<file path="src/rtl/spi_shift_pkg.sv">
// rtl/spi_shift_pkg.sv - shared types and constants for the SPI master serial data path
package spi_shift_pkg;

   // Default transfer word width in bits
   localparam int SPI_DATA_W = 8;

   // Shifter control states
   typedef enum logic [1:0] {
      IDLE   = 2'd0,
      LOADED = 2'd1,
      SHIFT  = 2'd2
   } spi_state_e;

endpackage

</file>
<file path="src/rtl/spi_strobe_sel.sv">
// rtl/spi_strobe_sel.sv - cpol/cpha selection of the baud generator's send/receive strobe pair
module spi_strobe_sel (
   input  logic cpol_i,
   input  logic cpha_i,
   input  logic send_sclk_i,
   input  logic send_sclk0_i,
   input  logic recv_sclk_i,
   input  logic recv_sclk0_i,
   output logic tx_stb_o,
   output logic rx_stb_o
);

   // Modes 0 and 3 share one strobe pair; modes 1 and 2 use the *sclk0 pair
   logic use_sclk;

   assign use_sclk = (cpol_i == cpha_i);
   assign tx_stb_o = use_sclk ? send_sclk_i : send_sclk0_i;
   assign rx_stb_o = use_sclk ? recv_sclk_i : recv_sclk0_i;

endmodule

</file>
<file path="src/rtl/spi_shifter.sv">
// rtl/spi_shifter.sv - SPI master word shifter (MOSI drive, MISO capture); option macro SPI_SHIFT_LSBFE_EN
module spi_shifter
   import spi_shift_pkg::*;
#(
   parameter int DATA_W = SPI_DATA_W
) (
   input  logic              PCLK,
   input  logic              PRESET,
   input  logic              ss_i,
   input  logic              cpol_i,
   input  logic              cpha_i,
   input  logic              lsbfe_i,
   input  logic              send_data_i,
   input  logic [DATA_W-1:0] data_mosi_i,
   input  logic              miso_i,
   input  logic              mosi_send_sclk_i,
   input  logic              mosi_send_sclk0_i,
   input  logic              miso_recieve_sclk_i,
   input  logic              miso_recieve_sclk0_i,
   output logic              mosi_o,
   output logic [DATA_W-1:0] data_miso_o,
   output logic              receive_data_o,
   output logic              tx_busy_o
);

   localparam int CW = $clog2(DATA_W + 1);
   localparam int IW = $clog2(DATA_W);

   spi_state_e        state_q, state_d;
   logic [DATA_W-1:0] tx_reg_q, tx_reg_d;
   logic [DATA_W-1:0] rx_reg_q, rx_reg_d;
   logic [CW-1:0]     tx_cnt_q, tx_cnt_d;
   logic [CW-1:0]     rx_cnt_q, rx_cnt_d;
   logic              mosi_q, mosi_d;
   logic [DATA_W-1:0] data_miso_q, data_miso_d;
   logic              rcv_q, rcv_d;
   logic              tx_stb, rx_stb;
   logic [IW-1:0]     tx_idx, rx_idx;

   spi_strobe_sel u_strobe_sel (
      .cpol_i       (cpol_i),
      .cpha_i       (cpha_i),
      .send_sclk_i  (mosi_send_sclk_i),
      .send_sclk0_i (mosi_send_sclk0_i),
      .recv_sclk_i  (miso_recieve_sclk_i),
      .recv_sclk0_i (miso_recieve_sclk0_i),
      .tx_stb_o     (tx_stb),
      .rx_stb_o     (rx_stb)
   );

   // Counters index only while below DATA_W, so the low IW bits address the word
`ifdef SPI_SHIFT_LSBFE_EN
   logic lsb_q, lsb_d;

   assign tx_idx = lsb_q ? tx_cnt_q[IW-1:0] : (IW'(DATA_W - 1) - tx_cnt_q[IW-1:0]);
   assign rx_idx = lsb_q ? rx_cnt_q[IW-1:0] : (IW'(DATA_W - 1) - rx_cnt_q[IW-1:0]);
`else
   logic unused_lsbfe;

   assign unused_lsbfe = lsbfe_i;
   assign tx_idx = IW'(DATA_W - 1) - tx_cnt_q[IW-1:0];
   assign rx_idx = IW'(DATA_W - 1) - rx_cnt_q[IW-1:0];
`endif

   // State register and datapath registers, asynchronously cleared
   always_ff @(posedge PCLK or posedge PRESET) begin
      if (PRESET) begin
         state_q     <= IDLE;
         tx_reg_q    <= '0;
         rx_reg_q    <= '0;
         tx_cnt_q    <= '0;
         rx_cnt_q    <= '0;
         mosi_q      <= 1'b0;
         data_miso_q <= '0;
         rcv_q       <= 1'b0;
`ifdef SPI_SHIFT_LSBFE_EN
         lsb_q       <= 1'b0;
`endif
      end else begin
         state_q     <= state_d;
         tx_reg_q    <= tx_reg_d;
         rx_reg_q    <= rx_reg_d;
         tx_cnt_q    <= tx_cnt_d;
         rx_cnt_q    <= rx_cnt_d;
         mosi_q      <= mosi_d;
         data_miso_q <= data_miso_d;
         rcv_q       <= rcv_d;
`ifdef SPI_SHIFT_LSBFE_EN
         lsb_q       <= lsb_d;
`endif
      end
   end

   // Next-state logic: load, shift on strobes, complete on last receive strobe, abort on ss high
   always_comb begin
      state_d     = state_q;
      tx_reg_d    = tx_reg_q;
      rx_reg_d    = rx_reg_q;
      tx_cnt_d    = tx_cnt_q;
      rx_cnt_d    = rx_cnt_q;
      mosi_d      = mosi_q;
      data_miso_d = data_miso_q;
      rcv_d       = 1'b0;
`ifdef SPI_SHIFT_LSBFE_EN
      lsb_d       = lsb_q;
`endif
      case (state_q)
         IDLE: begin
            if (send_data_i && !ss_i) begin
               tx_reg_d = data_mosi_i;
`ifdef SPI_SHIFT_LSBFE_EN
               lsb_d    = lsbfe_i;
`endif
               tx_cnt_d = '0;
               rx_cnt_d = '0;
               state_d  = LOADED;
            end
         end
         LOADED: begin
            if (ss_i) begin
               state_d  = IDLE;
               tx_cnt_d = '0;
               rx_cnt_d = '0;
               mosi_d   = 1'b0;
            end else if (tx_stb) begin
               mosi_d   = tx_reg_q[tx_idx];
               tx_cnt_d = CW'(1);
               state_d  = SHIFT;
            end
         end
         SHIFT: begin
            if (ss_i) begin
               state_d  = IDLE;
               tx_cnt_d = '0;
               rx_cnt_d = '0;
               mosi_d   = 1'b0;
            end else begin
               if (tx_stb && (tx_cnt_q < CW'(DATA_W))) begin
                  mosi_d   = tx_reg_q[tx_idx];
                  tx_cnt_d = tx_cnt_q + CW'(1);
               end
               if (rx_stb) begin
                  rx_reg_d[rx_idx] = miso_i;
                  rx_cnt_d         = rx_cnt_q + CW'(1);
                  if (rx_cnt_q == CW'(DATA_W - 1)) begin
                     data_miso_d = rx_reg_d;
                     rcv_d       = 1'b1;
                     state_d     = IDLE;
                     tx_cnt_d    = '0;
                     rx_cnt_d    = '0;
                  end
               end
            end
         end
         default: begin
            state_d = IDLE;
         end
      endcase
   end

   assign mosi_o         = mosi_q;
   assign data_miso_o    = data_miso_q;
   assign receive_data_o = rcv_q;
   assign tx_busy_o      = (state_q != IDLE);

endmodule

</file>
<file path="config.mk">
export PLATFORM = ihp-sg13g2
export DESIGN_NAME = spi_shifter
export DESIGN_NICKNAME = d
export VERILOG_FILES = /design/src/rtl/spi_shift_pkg.sv /design/src/rtl/spi_strobe_sel.sv /design/src/rtl/spi_shifter.sv
export SDC_FILE = /design/constraint.sdc
export NUM_CORES = 1
export LEC_CHECK = 0
export ABC_AREA = 1
export BUFFER_PORTS_ARGS = -buffer_cell sg13g2_buf_2
export CORE_MARGIN = 20
export CORE_UTILIZATION = 48
export DETAILED_ROUTE_END_ITERATION = 12
export PLACE_DENSITY = 0.75
export SYNTH_ARGS = -nofsm -noshare
export SYNTH_HDL_FRONTEND = slang
export SYNTH_SLANG_ARGS = --single-unit
export TNS_END_PERCENT = 50
</file>
<file path="constraint.sdc">
create_clock -name PCLK -period 1.24 [get_ports PCLK]
set_input_delay 0.186 -clock PCLK [delete_from_list [all_inputs] [get_ports PCLK]]
set_output_delay 0.186 -clock PCLK [all_outputs]
set_load 0.005 [all_outputs]
</file>
==> metrics.txt, run 1 <==
status finished clean; R2R Path Start rx_cnt_q[1]; Syn Nets 223; register area about 1800 um^2; GPL Wtd Cong 0.5139; fraction of layout instances using a drive strength above 1 ~18%; VDD IR max 6873 uV; die width about 120 um; Initial Util 50.55%; total CTS buffers 9; diode count 0; core area 6554 um^2; IO Port Bufs 29; drt total wl 5.218 mm; fmax 0.9007 GHz; DRT iter0 DRCs 59; wire length on Metal2 2.668 mm; Nets 274; initial antenna violation count 0; post-DP HPWL 4.064 mm; most area-hungry cell type in the Yosys netlist dfrbpq_1; clk sinks 36; die height around 120 um; Max Clock Skew 0.005277 ns; clock-pin slew on the worst setup and hold paths 0.04 ns; internal power 2.149 mW; leakage power 189.9 nW; final hold violation count 0; Final Critical Period 1.110 ns; Pwr Total between 2 and 3 mW; flop2flop setup slack 0.13 ns; most numerous cell in the Yosys netlist nand2_1; fin. max-slew vios 0; register bit count reported by yosys 36; Slew @ Worst Pin 0.2359 ns; IO Count 31; warning count from the yosys run 1; Congestion Overflow GR 0; via count 1,426; setup_tns 0 ns; register area share after synthesis between 50% and 60%; crit path launch rx_cnt_q[1]; clock network power share 20.7%; DRC viols 0; Post-synth top cells nand2_1, dfrbpq_1, inv_1; Via-to-Cell Ratio 5.570; worst-skew pair later-pin latency 0.23 ns; total of max-cap violations 0; post-synthesis cell count about 200; Worst Path Max Fanout 6; WL/cell about 20 um; largest net degree at the start of global routing 9; Clk Tree Root Cell buf_4; Max Buffers Root-to-Sink 2; Critical Path AT around 1.2 ns; Worst EP required 1.35 ns; area of the multi-input gates 1364 um^2; global-route wire length before repair 8.654 mm; Metal3 Routed Length ~2.5 mm; library cells used by synthesis 21; top cell type's share of synthesized area 53.23%; DR pass1 iterations 4; Design Area, Final 3799 um^2; Synth Flop Type dfrbpq_1; Gate power share 11.3%; final core occ 57.97%; non-filler cells in the finished layout 256; part of the cycle the worst path needs 89.53%; Rows 21; Area contributors post-synth dfrbpq_1, mux2_1, nand2_1, nand3_1, inv_1; nature of the critical path startpoint register; top sig layer Metal4; Routed Antenna Nets 0; normalized max-slew margin between 90% and 100%; mean post-synth cell area 16.32 um^2; GR Util All Layers 5.125%; pins over their fanout limit 0; critical path endpoint data_miso_o[6]; Power Density 690.3 nW/um^2; worst r2r dst data_miso_o[6]; Post-CTS Hold Buffers 0; synthesized area 3313 um^2; DP Area 3643 um^2; synth-to-layout area growth 14.68%; die area 15,150 um^2; endpoint class of the critical path register; RSZ-0062 raised after global routing no; switching share of power 18.05%; final setup fails 0; fillers roughly 360; worst min-delay path class in -> reg; routed length on Metal4 50 um; Worst R2R Path Depth 8; Setup Crit Path Kind reg -> reg; Psw 0.4734 mW; H-Tree Depth 3; vias in the first global route between 1,500 and 2,000; Placed Cells 243; Reg power frac 68.0%; Well Taps 0; CTS tree done
repair_timing:
| item | CTS | global route |
|---|---|---|
| setup endpoints to repair | 0 | 1 |
| resized for setup | 0 | 1 |
| setup buffers | 0 | 0 |
layout make-up:
class | count | area share (%)
Timing Repair Buffer | 43 | 10.12
Inverter | 24 | 3.534
Sequential cell | 36 | 46.42
Clock buffer | 9 | 3.438
Multi-Input combinational cell | 140 | 35.91
Clock inverter | 4 | 0.5731
cell usage in the layout (no fill, tap or decap), drive strengths merged:
cell type,instances
mux2,20
xnor2,1
xor2,1
nor3,2
nor2b,2
a21o,1
nor2,17
nand2b,6
and2,1
nand3,16
nand2,48
buf,52
nand4,1
a21oi,12
inv,28
dfrbpq,36
o21ai,12
state kept, by name, indices dropped and copies added, names as in the netlist:
| name | cells |
|---|---|
| tx_reg_q | 8 |
| receive_data_o | 1 |
| rx_reg_q | 8 |
| data_miso_o | 8 |
| rx_cnt_q | 4 |
| tx_cnt_q | 4 |
| mosi_o | 1 |
| state_q | 2 |
how the worst min path moves through the flow:
stage	start	slack [ns]	cells past startpoint	endpoint
after global placement	rx_cnt_q[3]	0.27	1	rx_cnt_q[3]
final	data_mosi_i[3]	0.14	3	tx_reg_q[3]
after floorplan	rx_cnt_q[3]	0.26	1	rx_cnt_q[3]
after global routing	data_mosi_i[3]	0.12	3	tx_reg_q[3]
after CTS	data_mosi_i[3]	0.13	3	tx_reg_q[3]
after detailed placement	rx_cnt_q[3]	0.27	1	rx_cnt_q[3]
through the flow:
step           setup WS, ns  hold WS, ns
6_report             0.1298       0.1420
5_1_grt             0.04124       0.1245
4_1_cts              0.1164       0.1322
3_5_place_dp        0.06968       0.2732
3_3_place_gp        0.05644       0.2667
2_1_floorplan        0.2209       0.2577
cells by family after synthesis:
kind of cell	Yosys count	synth area share [%]
buffers and inverters	27	5.696
and+or+nand+nor	93	22.29
muxes	20	10.95
xor gates and xnor gates	2	0.8762
AOI/OAI and AO/OA	25	6.955
DFF	36	53.23
routing by layer:
| metal | GRT usage, % | vias to the layer above |
|---|---|---|
| Metal1 | - | 799 |
| Metal5 | 0 | - |
| Metal4 | 0 | 0 |
| Metal3 | 8.883 | 8 |
| Metal2 | 11.96 | 619 |
power groups by stage:
stage	Clock, mW	Combinational [mW]	Sequential [mW]
floorplan	0	0.215	1.79
global placement	0	0.289	1.80
detailed placement	0	0.297	1.80
CTS	0.558	0.300	1.79
global route	0.601	0.340	1.79
finish	0.542	0.297	1.78
worst max-delay path: stages (launching register included):
cell and delay (ns):
dfrbpq_1 0.23, nand2_1 0.08, inv_2 0.05, nand2_1 0.08, nor2_1 0.09, nand2_2 0.08, nor2_2 0.07, buf_2 0.13
mux2_1 0.18
(Power assumes the default switching activity.)
==> run 2: changes to the inputs <==
--- a/config.mk
+++ b/config.mk
@@ -5,7 +5,6 @@
 export SDC_FILE = /design/constraint.sdc
 export NUM_CORES = 1
 export LEC_CHECK = 0
-export ABC_AREA = 1
 export BUFFER_PORTS_ARGS = -buffer_cell sg13g2_buf_2
 export CORE_MARGIN = 20
 export CORE_UTILIZATION = 48
==> run 2 against run 1 <==
  * Sequential power fell by 4%
  * Final cell count decreased by 18%
  * Non-clock buffer count shrank 2
  * Critical path type unchanged
  * Critical path depth shrank 2
  * Critical endpoint is now data_miso_o[4]
  * Largest power group unchanged
  * Final area down 3.4%
==> metrics.txt, run 2 <==
status finished clean; commonest non-fill, non-tap cells in the layout dfrbpq_1, buf_2, mux2_1; fmax 0.8810 GHz; top cell type's share of synthesized area 53.42%; nature of the critical path startpoint register; most numerous cell in the Yosys netlist dfrbpq_1; Setup Crit Path Kind reg -> reg; RSZ-0062 raised after global routing no; GPL Wtd Cong 0.5309; CTS tree done; post-DP HPWL around 4.2 mm; clk sinks 35; H-Tree Depth 3; IO Count 31; Routed Antenna Nets 0; WL/cell 24.81 um; die area 14,830 um^2; DRC viols 0; Initial Util 52.03%; clock-pin slew on the worst setup and hold paths 0.04 ns; Well Taps 0; GR Util All Layers 5.422%; routed length on Metal4 87 um; pins over their fanout limit 0; Slew @ Worst Pin around 0.25 ns; Max Clock Skew between 0.003 and 0.004 ns; Post-synth top cells dfrbpq_1, mux2_1, o21ai_1; DR pass1 iterations 4; Clk Tree Root Cell buf_4; non-filler cells in the finished layout 210; IO Port Bufs 29; Critical Path AT 1.23 ns; Via-to-Cell Ratio 6.071; endpoint class of the critical path register; leakage power 172.7 nW; normalized max-slew margin 90.15%; wire length on Metal2 a little under 3 mm; core area 6169 um^2; Placed Cells 196; fin. max-slew vios 0; total of max-cap violations 0; largest net degree at the start of global routing 9; setup_tns 0 ns; Area contributors post-synth dfrbpq_1, mux2_1, o21ai_1, mux4_1, nand2_1; commonest non-fill, non-tap cell in the layout dfrbpq_1; global-route wire length before repair ~8.6 mm; Congestion Overflow GR 0; synth-to-layout area growth 14.36%; Final Critical Period around 1.1 ns; die width 121.8 um; post-CTS setup buffers 0; via count 1,275; Worst Path Max Fanout 7; worst-skew pair later-pin latency 0.22 ns; Rows 20; total CTS buffers 9; Power Density 678.9 nW/um^2; vias in the first global route 1,368; synthesized area 3210 um^2; Synth Flop Type dfrbpq_1; Worst EP required 1.34 ns; flop2flop setup slack roughly 0.10 ns; register bit count reported by yosys 35; Max Buffers Root-to-Sink 2; Metal3 Routed Length about 2.2 mm; post-CTS sizing 0; library cells used by synthesis 30; Post-CTS Hold Buffers 0; die height 121.8 um; mean post-synth cell area around 20 um^2; DRT iter0 DRCs 83; worst min-delay path class in -> reg; Nets roughly 230; final setup fails 0; drt total wl 5.210 mm; fraction of layout instances using a drive strength above 1 a little under a quarter; warning count from the yosys run 1; most area-hungry cell type in the Yosys netlist dfrbpq_1; part of the cycle the worst path needs 91.54%; initial antenna violation count 0; final hold violation count 0; VDD IR max 5540 uV; diode count 0; post-synthesis cell count 160; register area share after synthesis 53.42%; Syn Nets 180
## run 2: changes by cell type in the layout (fill, tap and decap cells not counted), sizes merged, moves of 3 or more
| cell | previous run | this run |
|---|---|---|
| mux2 | 20 | 31 |
| or2 | 0 | 4 |
| inv | 28 | 14 |
| nand2 | 48 | 12 |
| nor2 | 17 | 8 |
| a21oi | 12 | 8 |
| nor2b | 2 | 5 |
| nand3 | 16 | 1 |
| nand3b | 0 | 3 |
| and2 | 1 | 5 |
| a22oi | 0 | 3 |
## run 2: critical path, cell delays in order (launching register included)
cell      delay, ns
dfrbpq_1       0.25
nand2b_1       0.11
nor2_1         0.13
and2_2         0.16
nand2_2        0.10
buf_8          0.12
mux2_1         0.13
## run 2: path summary, 6_finish.rpt
check | startpoint | to | cells after the start
worst max register to register | state_q[1] | data_miso_o[4] | 6
worst max-delay path | state_q[1] | data_miso_o[4] | 6
min in group asynchronous | PRESET | tx_reg_q[2] | 2
worst min-delay path | ss_i | state_q[0] | 2
worst min register to register | rx_cnt_q[3] | rx_cnt_q[3] | 1
max in group asynchronous | PRESET | data_miso_o[3] | 4
## run 2: per-layer routing
metal | track usage, % | part of all wire (%)
Metal2 | 14.28 | 56
Metal4 | 0.06506 | 1.7
Metal3 | 8.095 | 43
Metal5 | 0 | 0
## run 2: layout make-up
type                    count  area (um^2)
clock inverters             5        27.22
flip-flops and latches     35         1715
multi-input cells         111         1377
clock buffers               9        130.6
fillers                   340         2498
repair buffers             41        372.0
inverters                   9        48.99
## run 2: power by group
part / internal, mW / switching, mW / total (mW)
clock: 0.277 / 0.257 / 0.534
combinational: 0.134 / 0.119 / 0.254
sequential: 1.66 / 0.0393 / 1.70
total: 2.08 / 0.415 / 2.49
## run 2: stage by stage
step                      setup WS (ns)  util (%)  cell area, um^2  hold slack, ns  total power [mW]
final                            0.1050     59.50             3671          0.1587             2.492
after global routing            0.01979     59.50             3671          0.1347             2.603
after CTS                        0.1055     59.50             3671          0.1453             2.514
after detailed placement       0.005604     56.94             3513          0.2844             1.975
after global placement          0.05678     56.94             3513          0.2676             1.959
after floorplan                  0.1818         -             3210          0.2441             1.892
## run 2: cells by family after synthesis
kind of cell	Yosys count	synth area share, %
buf+inv	14	3.675
flops	35	53.42
compound gates	27	8.307
mux	33	20.01
simple gates	50	14.13
xor+xnor	1	0.4522
==> run 3: changes to the inputs <==
--- a/config.mk
+++ b/config.mk
@@ -12,5 +12,6 @@
 export PLACE_DENSITY = 0.75
 export SYNTH_ARGS = -nofsm -noshare
 export SYNTH_HDL_FRONTEND = slang
+export SYNTH_HIERARCHICAL = 1
 export SYNTH_SLANG_ARGS = --single-unit
 export TNS_END_PERCENT = 50
==> run 3 against run 2 <==
  * Sequential power about the same
  * Final area increased by 7.8%
  * Final cell count increased by 18%
  * Sequential cell count unchanged
  * Fmax increased by 5.0%
  * Highest routed layer unchanged
  * Critical endpoint is now tx_cnt_q[1]
  * Clock skew increased by 0.0011 ns
  * Worst hold slack got worse by 0.019 ns
  * Global-route usage decreased by 0.27 points
  * Combinational power increased by 16%
  * Core utilization increased by 0.16 points
==> metrics.txt, run 3 <==
Post-synth top cells dfrbpq_1, mux2_1, inv_1; routed length on Metal4 102 um; flop2flop setup slack 0.18 ns; Pwr Total 2.561 mW; Final Critical Period approximately 1.1 ns; Max Buffers Root-to-Sink 2; worst-skew pair later-pin latency 0.22 ns; switching share of power 17.73%; Congestion Overflow GR 0; WL/cell approximately 22 um; fillers 357; setup_tns 0 ns; via count between 1,000 and 1,500; IO Count 31; vias in the first global route 1,497; GR Util All Layers ~5%; Clk Tree Root Cell buf_4; Via-to-Cell Ratio 5.729; total of max-cap violations 0; Synth Flop Type dfrbpq_1; status finished clean; pins over their fanout limit 0; commonest non-fill, non-tap cells in the layout mux2_1, dfrbpq_1, buf_2; DR pass1 iterations 4; nature of the critical path startpoint primary input; internal power around 2.1 mW; DRC viols 0; post-CTS sizing 0; area of the multi-input gates 1520 um^2; Design Area, Final 3955 um^2; Slew @ Worst Pin 0.4376 ns; clock network power share 20.9%; VDD IR max 5706 uV; synthesized area 3391 um^2; core area 6630 um^2; leakage power approximately 190 nW; top cell type's share of synthesized area 50.56%; total CTS buffers 9; H-Tree Depth 3; GPL Wtd Cong between 0.5 and 0.6; Syn Nets just over 200; warning count from the yosys run 4; part of the cycle the worst path needs 87.20%; library cells used by synthesis 29; drt total wl 5.418 mm; most area-hungry cell type in the Yosys netlist dfrbpq_1; mean post-synth cell area 18.63 um^2; Worst Path Max Fanout 5; fin. max-slew vios 0; largest net degree at the start of global routing 9; synth-to-layout area growth 16.64%; final hold violation count 0; Initial Util around half; register area 1715 um^2; Worst EP required between 1 and 1.5 ns; Rows 21; Max Clock Skew 0.005023 ns; endpoint class of the critical path register; Gate power share 11.5%; Post-CTS Hold Buffers 0; die area around 15,000 um^2; Well Taps 0; final setup fails 0; Critical Path AT ~1.2 ns; CTS tree done; Psw roughly 0.45 mW; diode count 0; final core occ 59.66%; RSZ-0062 raised after global routing no; clock-pin slew on the worst setup and hold paths 0.04 ns; IO Port Bufs 29; Reg power frac 67.6%; fmax 0.9248 GHz; Nets 264; die width between 100 and 150 um; DRT iter0 DRCs 94; Power Density 647.4 nW/um^2; post-DP HPWL roughly 4.2 mm; register bit count reported by yosys 35; Setup Crit Path Kind in -> reg; fraction of layout instances using a drive strength above 1 17.81%; clk sinks 35; global-route wire length before repair 8.841 mm; die height ~120 um; Routed Antenna Nets 0; post-CTS setup buffers 0; worst min-delay path class in -> reg; wire length on Metal2 2.915 mm; DP Area approximately 3800 um^2; Metal3 Routed Length 2.399 mm; post-synthesis cell count 182; normalized max-slew margin 82.55%; initial antenna violation count 0; Area contributors post-synth dfrbpq_1, mux2_1, a21oi_1, nor2_1, inv_1; register area share after synthesis 50.56%
==> run 3: cell types whose count changed after synthesis, moves of 4 or more <==
cell,change
mux2_1,+6
nand3_1,+6
o21ai_1,-6
inv_1,+4
nor3_1,+4
==> run 3: cells by family (layout without fill, tap and decap cells) <==
logic type             Yosys count  after routing  synth area share (%)
XOR/XNOR                         1              1                0.4281
AO/OA/AOI/OAI                   25             25                 7.271
multiplexers                    36             36                 19.32
buffers and inverters           20             85                 4.602
flip-flops                      35             35                 50.56
AND/OR/NAND/NOR                 65             65                 17.82
==> run 3: through the flow <==
stage | instances | hold WS (ns) | setup WS [ns]
global placement | 233 | 0.2559 | -0.02572
CTS | 247 | 0.1287 | 0.1615
detailed placement | 233 | 0.2604 | -0.05158
finish | 247 | 0.1399 | 0.1587
floorplan | 182 | 0.2419 | 0.05100
global route | 247 | 0.1175 | 0.08573
==> run 3: final timing paths <==
path,start,end,cells after the start
max in group asynchronous,PRESET,tx_reg_q[2],3
min in group asynchronous,PRESET,tx_reg_q[7],2
min,ss_i,state_q[0],2
min reg2reg,rx_cnt_q[3],rx_cnt_q[3],2
max,cpol_i,tx_cnt_q[1],8
max reg2reg,state_q[1],data_miso_o[2],5
==> run 3: worst max-delay path: stages <==
cell and delay (ns):
buf_2 0.06, xor2_1 0.11, buf_1 0.09, mux2_1 0.18
nor2_1 0.06, o21ai_1 0.21, nand4_1 0.17, a22oi_1 0.11
==> run 3: final cells by class <==
class / instances / share of cell area [%]
Multi-Input combinational cell: 127 / 38.44
Clock buffer: 9 / 3.303
Inverter: 13 / 1.789
Sequential cell: 35 / 43.35
Timing Repair Buffer: 58 / 12.43
Clock inverter: 5 / 0.6881
==> run 3: routing by layer <==
metal	up-vias	GRT usage (%)	part of all wire, %
Metal3	30	8.476	44
Metal5	-	0	0
Metal1	788	-	-
Metal4	0	0.03025	1.9
Metal2	597	12.61	54
==> run 3: power groups by stage <==
stage / combinational (mW) / clock (mW) / sequential [mW]
after global placement: 0.288 / 0 / 1.75
final: 0.295 / 0.535 / 1.73
after detailed placement: 0.294 / 0 / 1.75
after floorplan: 0.211 / 0 / 1.73
after CTS: 0.296 / 0.556 / 1.73
after global routing: 0.326 / 0.601 / 1.74
